## src/rtl/in_cond_pkg.sv

```systemverilog
// Shared types and defaults for the input-conditioning front end.
// Holds the debounce state encoding and an elaboration-time width check.
package in_cond_pkg;

   typedef enum logic [1:0] {
      STABLE_LO = 2'd0,
      PEND_HI   = 2'd1,
      STABLE_HI = 2'd2,
      PEND_LO   = 2'd3
   } state_t;

   localparam int SYNC_STAGES_DEF = 2;
   localparam int DEBOUNCE_DEF    = 1000;
   localparam int CNT_W_DEF       = 16;

   // True when a w-bit counter can represent the value n.
   function automatic bit cnt_fits(input int w, input int n);
      if (w >= 63) begin
         cnt_fits = 1'b1;
      end else begin
         cnt_fits = ((64'd1 << w) > 64'(n));
      end
   endfunction

endpackage

```

## src/rtl/in_sync.sv

```systemverilog
// Plain flop chain bringing an asynchronous level into the i_clk domain.
// Nothing sits between the flops so every stage gets a full period to resolve.
module in_sync #(
   parameter int STAGES = 2
) (
   input  logic i_clk,
   input  logic i_rst_n,
   input  logic i_d,
   output logic o_q
);

   logic [STAGES-1:0] r_chain;

   // Shift the raw level through the chain; reset clears every stage.
   always_ff @(posedge i_clk or negedge i_rst_n) begin
      if (!i_rst_n) begin
         r_chain <= '0;
      end else begin
         r_chain <= {r_chain[STAGES-2:0], i_d};
      end
   end

   assign o_q = r_chain[STAGES-1];

endmodule

```

## src/rtl/in_debounce.sv

```systemverilog
// Synchronise and debounce a raw input into a clean level with rise/fall strobes.
// A candidate level must be seen DEBOUNCE_CYCLES consecutive samples before OUT follows.
module in_debounce
   import in_cond_pkg::*;
#(
   parameter int SYNC_STAGES     = SYNC_STAGES_DEF,
   parameter int DEBOUNCE_CYCLES = DEBOUNCE_DEF,
   parameter int CNT_W           = CNT_W_DEF
) (
   input  logic CLK,
   input  logic RST,
   input  logic RAW_IN,
   input  logic EN,
   output logic OUT,
   output logic RISE,
   output logic FALL,
   output logic BUSY
);

   if (SYNC_STAGES < 2) begin : g_bad_sync
      $error("in_debounce: SYNC_STAGES must be at least 2");
   end
   if (DEBOUNCE_CYCLES < 2) begin : g_bad_deb
      $error("in_debounce: DEBOUNCE_CYCLES must be at least 2");
   end
   if (!cnt_fits(CNT_W, DEBOUNCE_CYCLES)) begin : g_bad_cnt
      $error("in_debounce: CNT_W too narrow for DEBOUNCE_CYCLES");
   end

   localparam logic [CNT_W-1:0] CNT_ZERO = CNT_W'(0);
   localparam logic [CNT_W-1:0] CNT_ONE  = CNT_W'(1);
   localparam logic [CNT_W-1:0] CNT_LAST = CNT_W'(DEBOUNCE_CYCLES - 1);

   logic             w_s;
   state_t           r_state;
   logic [CNT_W-1:0] r_cnt;
   logic             r_out;
   logic             r_rise;
   logic             r_fall;
   logic             r_busy;

   in_sync #(
      .STAGES (SYNC_STAGES)
   ) u_sync (
      .i_clk   (CLK),
      .i_rst_n (RST),
      .i_d     (RAW_IN),
      .o_q     (w_s)
   );

   // Debounce FSM; outputs are registered alongside the state, and the
   // count never passes CNT_LAST because reaching it always leaves PEND_*.
   always_ff @(posedge CLK or negedge RST) begin
      if (!RST) begin
         r_state <= STABLE_LO;
         r_cnt   <= CNT_ZERO;
         r_out   <= 1'b0;
         r_rise  <= 1'b0;
         r_fall  <= 1'b0;
         r_busy  <= 1'b0;
      end else begin
         r_rise <= 1'b0;
         r_fall <= 1'b0;
         case (r_state)
            STABLE_LO: begin
               if (EN && w_s) begin
                  r_state <= PEND_HI;
                  r_cnt   <= CNT_ONE;
                  r_busy  <= 1'b1;
               end else begin
                  r_cnt  <= CNT_ZERO;
                  r_busy <= 1'b0;
               end
            end
            PEND_HI: begin
               if (!EN || !w_s) begin
                  r_state <= STABLE_LO;
                  r_cnt   <= CNT_ZERO;
                  r_busy  <= 1'b0;
               end else if (r_cnt == CNT_LAST) begin
                  r_state <= STABLE_HI;
                  r_cnt   <= CNT_ZERO;
                  r_out   <= 1'b1;
                  r_rise  <= 1'b1;
                  r_busy  <= 1'b0;
               end else begin
                  r_cnt <= r_cnt + CNT_ONE;
               end
            end
            STABLE_HI: begin
               if (EN && !w_s) begin
                  r_state <= PEND_LO;
                  r_cnt   <= CNT_ONE;
                  r_busy  <= 1'b1;
               end else begin
                  r_cnt  <= CNT_ZERO;
                  r_busy <= 1'b0;
               end
            end
            PEND_LO: begin
               if (!EN || w_s) begin
                  r_state <= STABLE_HI;
                  r_cnt   <= CNT_ZERO;
                  r_busy  <= 1'b0;
               end else if (r_cnt == CNT_LAST) begin
                  r_state <= STABLE_LO;
                  r_cnt   <= CNT_ZERO;
                  r_out   <= 1'b0;
                  r_fall  <= 1'b1;
                  r_busy  <= 1'b0;
               end else begin
                  r_cnt <= r_cnt + CNT_ONE;
               end
            end
            default: begin
               r_state <= STABLE_LO;
               r_cnt   <= CNT_ZERO;
               r_out   <= 1'b0;
               r_busy  <= 1'b0;
            end
         endcase
      end
   end

   assign OUT  = r_out;
   assign RISE = r_rise;
   assign FALL = r_fall;
   assign BUSY = r_busy;

endmodule

```

## config.mk

```make
export PLATFORM = asap7
export DESIGN_NAME = in_debounce
export DESIGN_NICKNAME = d
export VERILOG_FILES = /design/src/rtl/in_cond_pkg.sv /design/src/rtl/in_sync.sv /design/src/rtl/in_debounce.sv
export SDC_FILE = /design/constraint.sdc
export NUM_CORES = 1
export LEC_CHECK = 0
export ABC_AREA = 1
export BUFFER_PORTS_ARGS = -buffer_cell BUFx2_ASAP7_75t_R
export CORE_MARGIN = 0.5
export CORE_UTILIZATION = 50
export CORNER = TC
export CTS_BUF_LIST = BUFx16f_ASAP7_75t_R
export DETAILED_ROUTE_END_ITERATION = 6
export PLACE_DENSITY = 0.77
export SYNTH_ARGS = -nofsm -noshare
export SYNTH_HDL_FRONTEND = slang
export SYNTH_HIERARCHICAL = 1
export SYNTH_MINIMUM_KEEP_SIZE = 0
export SYNTH_SLANG_ARGS = --single-unit
```

## constraint.sdc

```tcl
# times in ps, capacitances in fF
create_clock -name CLK -period 261 [get_ports CLK]
set_input_delay 13.05 -clock CLK [delete_from_list [all_inputs] [get_ports CLK]]
set_output_delay 13.05 -clock CLK [all_outputs]
set_load 5 [all_outputs]
```

Word-level counts from Yosys, hierarchy flattened:

Cells that the tools add are included.

* bits in registers: 24
* bits in latches: 0
* bits in writable memories: 0
* bits in read-only memories: 0
* output and inout bits: 4
* word-level logic and storage cells: 59
* memories: 0

* $add $sub $neg: 1
* multiply operators: 0
* divide/modulo/power cells: 0
* magnitude comparators: 0
* eq/ne operators: 12
* shifts and indexed selects: 0
* muxes and demuxes: 29
* bitwise operators: 0
* reductions and logical operators: 10

Operators by type and width (number)
* 16-bit one-hot mux with 4 select lines: 1
* 16-bit two-way mux: 3
* 16-bit by 1-bit adder with 16-bit output, second input constant: 1
* 16-bit by 10-bit == test with 1-bit output, second input constant: 1
* 1-bit two-way mux: 16
* 2-bit two-way mux: 6
* 2-bit inequality test, second input constant: 6
* 2-bit one-hot mux with 4 select lines: 1
* 3-bit inequality test, second input constant: 2
* 5-bit AND reduction: 1
* 2-bit == test, second input constant: 2
* 1-bit one-hot mux with 4 select lines: 1
* 4-bit AND reduction: 1
* 2-bit by 1-bit == test with 1-bit output, second input constant: 1
* 1-bit logical AND: 2
* 1-bit logical NOT: 2
* 2-bit logical NOT: 1
* 1-bit logical OR: 2
* 1-bit one-hot mux with 2 select lines: 1
* 2-bit nonzero test: 1

Depth between registers and ports, before layout:

Gate-level depths: netlist (run 1).

* word-level depth: 4
* gate-level depth with buffers: 8

By module:

Netlist (run 1), hierarchy kept.

By module, submodules not included
* in_debounce: instances 1, cells an instance 160, area each 21.331 um2, sequential area each 8.340 um2
* in_sync: instances 1, cells an instance 5, area each 0.948 um2, sequential area each 0.758 um2

Worst setup path after synthesis (run 1):

OpenSTA, ideal clock, no wires.

* path type: reg2reg
* start: register r_cnt[10]
* end: register r_cnt[11]
* setup time: 26.9 ps
* arrival time: 218.8 ps
* data required time: 234.1 ps
* setup slack: 15.3 ps
* stages on the path, launching flop included: 9
* cell sequence: DFFASRHQNx1 > INVx2 > NOR2x1 > NAND2x2 > NOR2x2 > AOI21x1 > BUFx6f > NAND2x1 > AOI21x1

* word-level cells in the longest chain between the ends: 4

RTL lines
* start, declared: RTL line in_debounce.sv:36 `logic [CNT_W-1:0] r_cnt;`
* start signal, assigned: RTL line in_debounce.sv:87 `r_cnt <= r_cnt + CNT_ONE;`
* start signal, assigned: RTL line in_debounce.sv:112 `r_cnt <= r_cnt + CNT_ONE;`
* 16-bit by 1-bit adder with 16-bit output / 16-bit by 10-bit == test with 1-bit output (equally long branches)
* 16-bit two-way mux (*): RTL line in_debounce.sv:80, in_debounce.sv:105
* 16-bit two-way mux (on tied branches): RTL line in_debounce.sv:101, in_debounce.sv:76
* 16-bit one-hot mux with 4 select lines (*): RTL line in_debounce.sv:64 `case (r_state)`

Every way passes the cells marked *; elsewhere a longest branch is shown, timed or not.
A chain may end at the register's enable or synchronous reset.

Worst setup path in the final report (run 1):

* start: register r_cnt[3]
* end: register r_cnt[12]

The elaborated chain is that of the path after synthesis.

==> flow_summary.toml, run 1 <==
[sta]
relSlewSlack_pct = 68.4
tightest_slew_ps = 101
skew_ps = 2.11
setup_viol = 0
fmax_mhz = 4010
finalSetupTns_ps = 0
period_minus_slack_ps = 249
hold_violations = 0
timing.final.crit_share_pct = 95.5
rsz0062_at_grt = "no"
slew_violations = 0
worst_hold_slack_ps = 6.41

[pwr]
fin_total_pwr_mw = 0.308
seqPwrFrac_pct = 30.3
ir_worst_vdd_mv = 3.15
clkPwrFrac_pct = 37.9
internal_power_mw = 0.200
switching_share_pct = 35.3
power.density_nw_per_um2 = 11500
p_comb_share_pct = 31.8
leakagePower_nw = 19.6
p_sw_mw = 0.109

[drt]
first_iter_violations = 18
drcViolationCount = 0
routed_via_density = 5.39
wl_um = 333
drtPass1Iterations = 3
antenna_left = 0
wl_per_cell_um = 1.31
vias = 1374

[floorplan]
fp.dieH_um = 7.68
rows = 24
initial_core_util_pct = 52.2
placeableCoreArea_um2 = 42.7
die_w_um = 7.68
die_area_um2 = 58.9
ios = 8

[critical_path]
cp_cell_sequence = "NOR2x1 > NAND2x1 > NOR2x2 > NAND2x1 > XNOR2x2 > NOR2x1"
r2r_cells = 6
worstReg2RegEnd = "r_cnt[12]"
crit_slowest_cell = "DFFASRHQNx1"
crit_arrival_ps = 267
crit_path_end_kind = "register"
slowest_delay_ps = 72
startpoint_type = "register"
timing.critical_path.buf_inv = 0
r2r_setup_slack_ps = 12
crit_fanout = 5
crit_required_ps = 279
crit_family = "simple AND/OR/NAND/NOR gates"
crit_type = "reg2reg"
timing.rr.start = "r_cnt[3]"

[clock_network]
cts_made_buffers = 3
cts_root_buf = "BUFx16f"
cts_buffer_depth = 2
cts_tree = "built"
clk_latency_ps = 37
cts.sinks = 24
cts.clk_slew.worst_paths_ps = 12
htreeDepth = 1

[run]
cap_violations = 0

[yosys]
syn_area_per_cell_um2 = 0.135
synthCells = 165
yosys_warnings = 33
synth.area.top_cells = "DFFASRHQNx1 (41%), NAND2x1 (13%), NOR2x1 (11%)"
synth_top_area_share_pct = 40.8
ys_seq_elements = 24
netlist_area_um2 = 22.3
synth_top_cell_by_area = "DFFASRHQNx1"
ys_seq_area_share_pct = 40.8
ys_types = 27

[final_layout]
area_growth_pct = 20.4
multiInputGateArea_um2 = 11.6
drive_gt1_share_pct = 26.1
fill_cells = 217
seq_area_um2 = 9.10
n_antenna_cell = 0
nets = 213

[grt]
grt_pass1_vias = 1358
grt_max_degree = 25
grt_pass1_wl_um = 579
grt_util_all_layers_pct = 7.85
grt_overflow = 0

[placed_design]
port_buffers = 7
routabilityCongestion = 0.521
hpwlAfterDp_um = 268

[hold_path]
min_path_type = "in2async"

[run_status]
outcome = "finished clean"
==> cells by family after synthesis <==
family | share of synthesized area, %
XOR/XNOR | 2.88
flip-flops | 40.8
other | 0.393
buffers and inverters | 6.54
AND/OR/NAND/NOR | 41.4
AO/OA/AOI/OAI | 7.92
==> through the flow <==
step	cells	setup slack (ps)	area, um^2	utilization (%)
6_report	255	11.8	26.8	62.8
5_1_grt	255	4.80	26.8	62.8
3_5_place_dp	249	12.0	25.6	60.1
3_3_place_gp	249	17.3	25.6	60.1
2_1_floorplan	187	15.3	23.2	-
4_1_cts	255	13.1	26.8	62.8
==> per-layer routing <==
| layer | GRT usage [%] | wire length, um |
|---|---|---|
| M6 | 0 | 0 |
| M3 | 17.2 | 178 |
| M4 | 1.51 | 21 |
| M2 | 16.7 | 128 |
| M7 | 0 | 0 |
| M5 | 2.27 | 6 |
==> power groups by stage <==
stage                     Clock (mW)  Sequential [mW]  Combinational [mW]
after floorplan                    0           0.0942              0.0780
after global placement             0           0.0943              0.0948
after detailed placement           0           0.0948              0.0967
after CTS                      0.119           0.0935              0.0978
after global routing           0.121           0.0940               0.103
final                          0.117           0.0935              0.0979
==> cells in the final DEF, fill, tap and decap left out, types with 2 or more instances in the layout <==
cell	synthesis	routed
OR2x2	2	2
NOR2x2	4	4
DFFASRHQNx1	24	24
NOR2x1	29	29
INVx1	20	20
TIEHIx1	2	24
XOR2x2	3	3
BUFx3	1	10
AND2x2	10	10
AND4x1	3	3
AOI21x1	5	5
OAI21x1	5	5
NAND2x1	34	34
BUFx2	0	10
NAND3x1	2	2
AND3x4	4	4
BUFx16f	0	3
AO21x1	4	4
INVx3	2	2
==> how the worst max path moves through the flow <==
stage	startpoint	end	cells past startpoint	slack, ps
after floorplan	r_cnt[10]	r_cnt[11]	8	15
after global placement	r_cnt[3]	r_cnt[12]	6	17
after detailed placement	r_cnt[3]	r_cnt[12]	6	12
after CTS	r_cnt[2]	r_cnt[12]	6	13
after global routing	r_cnt[2]	r_cnt[12]	6	5
final	r_cnt[3]	r_cnt[12]	6	12
==> worst reg2reg max path, delay by kind of cell, from the launching register on <==
| family | cells | stage delay, ps |
|---|---|---|
| and+or+nand+nor | 5 | 117 |
| DFF | 1 | 72 |
| xor gates and xnor gates | 1 | 40 |
==> Yosys cell counts <==
master        n
NAND2x2       1
AOI22x1       1
AND3x4        4
OAI21x1       5
OR2x2         2
AND3x2        1
INVx3         2
NOR3x1        1
XNOR2x2       1
DFFASRHQNx1  24
INVx2         1
AO21x1        4
TIEHIx1       2
NOR2x1       29
OA21x2        1
XOR2x2        3
NOR2x2        4
BUFx3         1
INVx1        20
NAND3x1       2
NAND2x1      34
BUFx6f        2
AND2x4        1
AND4x1        3
AND2x2       10
AND3x1        1
AOI21x1       5
==> registers in the layout, indices dropped and copies added, names as in the netlist <==
name,count
BUSY,1
FALL,1
OUT,1
RISE,1
r_cnt,16
r_state,2
u_sync/r_chain,2
==> area by class of cell <==
type | instances | area share [%]
inverters | 23 | 4.02
repair buffers | 20 | 5.98
tie cells | 24 | 3.91
well taps | 48 | 5.22
flip-flops and latches | 24 | 33.9
multi-input cells | 113 | 43.4
clock buffers | 3 | 3.59
==> timing repair <==
action,4_1_cts,5_1_grt
hold endpoints to repair,25,0
hold buffers,3,0
gates resized for setup,0,0
setup buffers,0,0
Power figures use the tool's default switching activity.
==> run 2: changes to the inputs <==
PLACE_DENSITY = 0.69   (was 0.77)
SKIP_CTS_REPAIR_TIMING = 1   (was unset)
==> flow_summary.toml, run 2 (synthesis gave the netlist of run 1 again) <==
[drt]
wl_m4_um = 19
vias = 1373
drcViolationCount = 0
wl_m2_um = 133
routed_via_density = 5.34
m3WireLength_um = 163
drtPass1Iterations = 2
first_iter_violations = 13
wl_per_cell_um = 1.25
wl_um = 322
antenna_left = 0

[final_layout]
max_flop_register = "r_cnt"
area_growth_pct = 21.1
drive_gt1_share_pct = 26.8
n_antenna_cell = 0
largest_reg_flops = 16
layout_commonest_cell = "NAND2x1"
nets = 214
top_regs = "r_cnt (16), r_state (2), u_sync/r_chain (2)"
final_cell_mix = "NAND2x1 (34), NOR2x1 (29), DFFASRHQNx1 (24), TIEHIx1 (24), INVx1 (20)"
final_util_pct = 63.2
fill_cells = 242

[clock_network]
cts_tree = "built"
cts_root_buf = "BUFx16f"
cts.clk_slew.worst_paths_ps = 11
htreeDepth = 1
cts_made_buffers = 3
cts_buffer_depth = 2
cts.sinks = 24
clk_latency_ps = 37

[floorplan]
fp.dieH_um = 7.68
rows = 24
die_w_um = 7.68
ios = 8
initial_core_util_pct = 52.2
die_area_um2 = 58.9
placeableCoreArea_um2 = 42.7

[sta]
slew_violations = 0
worst_hold_slack_ps = 7.51
fmax_mhz = 4030
timing.final.crit_share_pct = 95.0
setup_viol = 0
hold_violations = 0
rsz0062_at_grt = "no"
period_minus_slack_ps = 248
skew_ps = 1.67
tightest_slew_ps = 101
relSlewSlack_pct = 68.4
finalSetupTns_ps = 0

[placed_design]
port_buffers = 7
hpwlAfterDp_um = 261
routabilityCongestion = 0.523

[critical_path]
crit_path_end_kind = "register"
crit_type = "reg2reg"
crit_fanout = 5
cp-startpoint = "r_cnt[3]"
timing.rr.start = "r_cnt[3]"
startpoint_type = "register"
r2r_setup_slack_ps = 13
crit_required_ps = 278
crit_arrival_ps = 265

[pwr]
leakagePower_nw = 19.9
ir_worst_vdd_mv = 3.77
power.density_nw_per_um2 = 11500

[grt]
grt_overflow = 0
grt_pass1_vias = 1269
grt_max_degree = 25
grt_pass1_wl_um = 547
grt_util_all_layers_pct = 7.37

[run_status]
outcome = "finished clean"

[run]
cap_violations = 0

[hold_path]
min_path_type = "in2async"
[run 2: where the power goes]
group,internal [mW],leakage [nW],switching (mW)
registers,0.0845,3.62,0.00889
logic,0.0354,14.7,0.0621
clock network,0.0807,1.59,0.0392
[run 2: final timing paths]
kind,endpoint,depth (start not counted)
setup / recovery,r_cnt[12],6
hold / removal,FALL,2
setup reg to reg,r_cnt[12],6
hold reg to reg,u_sync/r_chain[1],1
max in group asynchronous,r_cnt[6],2
min in group CLK,u_sync/r_chain[0],3
[run 2: critical path, cell delays in order (launching register included)]
cell and delay (ps):
DFFASRHQNx1 72, NOR2x1 28, NAND2x1 30, NOR2x2 24, NAND2x1 24, XNOR2x2 39
NOR2x1 9
[run 2: metal layers]
| layer | track usage, % | up-vias | share of wire [%] |
|---|---|---|---|
| M1 | - | 562 | - |
| M2 | 18.1 | 772 | 41 |
| M3 | 14.5 | 33 | 51 |
| M4 | 1.51 | 6 | 5.9 |
| M5 | 1.74 | 0 | 1.2 |
| M6 | 0 | 0 | 0 |
| M7 | 0 | - | 0 |
[run 2: layout make-up]
class	count	area, um^2	share of cell area [%]
Tie cell	24	1.05	3.89
Clock inverter	1	0.0583	0.216
Inverter	23	1.08	4.00
Tap cell	48	1.40	5.19
Clock buffer	3	0.962	3.57
Timing Repair Buffer	21	1.69	6.27
Sequential cell	24	9.10	33.7
Multi-Input combinational cell	113	11.6	43.1
[run 2: through the flow]
stage                     total power, mW  area, um^2  instances  worst slack (ps)
after floorplan                     0.172        23.2        187              15.3
after global placement              0.190        25.7        250              16.8
after detailed placement            0.191        25.7        250              11.7
after CTS                           0.313        26.8        254              14.9
after global routing                0.321        27.0        257              5.83
final                               0.311        27.0        257              13.1
==> run 3: changes to the inputs <==
BUFFER_PORTS_ARGS = unset   (was -buffer_cell BUFx2_ASAP7_75t_R)
CORE_UTILIZATION = 55   (was 50)
DONT_BUFFER_PORTS = 1   (was unset)
PLACE_DENSITY = 0.73   (was 0.69)
==> flow_summary.toml, run 3 (synthesis gave the netlist of run 1 again) <==
[drt]
drtPass1Iterations = 4
first_iter_violations = 22
drcViolationCount = 0
vias = 1353
wl_per_cell_um = 1.28
wl_um = 319
antenna_left = 0
routed_via_density = 5.43

[critical_path]
worstReg2RegEnd = "r_cnt[12]"
slowest_delay_ps = 72
startpoint_type = "register"
timing.rr.start = "r_cnt[3]"
crit_path_end_kind = "register"
crit_fanout = 5
cp_cell_sequence = "NOR2x1 > NAND2x1 > NOR2x2 > NAND2x1 > XNOR2x2 > NOR2x1"
crit_end = "r_cnt[12]"
crit_arrival_ps = 267
crit_type = "reg2reg"
cp-startpoint = "r_cnt[3]"
r2r_cells = 6
crit_family = "simple AND/OR/NAND/NOR gates"
crit_required_ps = 279
crit_slowest_cell = "DFFASRHQNx1"
cp.depth = 6
r2r_setup_slack_ps = 12
timing.critical_path.buf_inv = 0

[final_layout]
top_regs = "r_cnt (16), r_state (2), u_sync/r_chain (2)"
layout_commonest_cell = "NAND2x1"
n_antenna_cell = 0
largest_reg_flops = 16
nets = 208
final_util_pct = 67.6
max_flop_register = "r_cnt"
drive_gt1_share_pct = 24.6
final_cell_mix = "NAND2x1 (34), NOR2x1 (29), DFFASRHQNx1 (24), TIEHIx1 (24), INVx1 (20)"
area_growth_pct = 19.0

[floorplan]
die_w_um = 7.36
die_area_um2 = 54.2
fp.dieH_um = 7.36
rows = 23
initial_core_util_pct = 56.8
ios = 8
placeableCoreArea_um2 = 39.2

[clock_network]
htreeDepth = 1
clk_latency_ps = 37
cts_root_buf = "BUFx16f"
cts_tree = "built"
cts.clk_slew.worst_paths_ps = 12
cts.sinks = 24
cts_buffer_depth = 2
cts_made_buffers = 3

[sta]
finalSetupTns_ps = 0
relSlewSlack_pct = 67.1
setup_viol = 0
period_minus_slack_ps = 249
fmax_mhz = 4010
tightest_slew_ps = 105
skew_ps = 2.02
slew_violations = 0
hold_violations = 0
timing.final.crit_share_pct = 95.4
rsz0062_at_grt = "no"

[run_status]
outcome = "finished clean"

[grt]
grt_max_degree = 25
grt_util_all_layers_pct = 8.97
grt_pass1_wl_um = 578
grt_pass1_vias = 1395
grt_overflow = 0

[placed_design]
hpwlAfterDp_um = 255
port_buffers = 0
routabilityCongestion = 0.532

[hold_path]
min_path_type = "in2async"

[run]
cap_violations = 0

[pwr]
ir_worst_vdd_mv = 4.38
leakagePower_nw = 19.4
power.density_nw_per_um2 = 11600
==> run 3: cell types whose count changed in the layout (fill, tap and decap cells not counted), sizes merged <==
cell  delta
BUF      -6
==> run 3: how the worst min path moves through the flow <==
stage          startpoint  slack, ps                 to  depth (start not counted)
3_5_place_dp          RST         -8  u_sync/r_chain[1]                          0
6_report              RST          4           r_cnt[1]                          2
5_1_grt               RST          9           r_cnt[0]                          2
4_1_cts               RST        -48           r_cnt[1]                          0
2_1_floorplan         RST         -8               BUSY                          0
3_3_place_gp          RST         -8  u_sync/r_chain[0]                          0
==> run 3: layout make-up <==
type / count / area [um^2]
clock buffer: 3 / 0.962
clock inverter: 1 / 0.0583
fill: 192 / 12.7
inverter: 23 / 1.08
multi-input combinational: 113 / 11.6
sequential: 24 / 9.10
tap: 46 / 1.34
tie: 24 / 1.05
timing repair buffer: 15 / 1.30
==> run 3: per-layer routing <==
layer / GRT usage, % / routed length [um] / up-vias
M7: 0 / 0 / -
M1: - / - / 550
M3: 18.3 / 167 / 43
M6: 0 / 0 / 0
M4: 1.63 / 18 / 9
M2: 20.9 / 126 / 751
M5: 3.02 / 7 / 0
==> run 3: where the power goes <==
group	total, mW	switching, mW	internal (mW)
registers	0.0933	0.00880	0.0845
logic	0.0948	0.0615	0.0333
clock network	0.121	0.0398	0.0807
total	0.309	0.110	0.198
==> run 3: metrics by stage <==
step	power, mW	worst slack (ps)	instance area (um^2)	std cells	hold WS, ps
2_1_floorplan	0.172	15.3	23.2	187	-8.11
3_3_place_gp	0.184	17.4	25.1	240	-7.84
3_5_place_dp	0.186	11.3	25.1	240	-7.82
4_1_cts	0.307	14.0	26.2	244	-48.5
5_1_grt	0.317	4.54	26.5	249	8.74
6_report	0.309	11.9	26.5	249	3.62
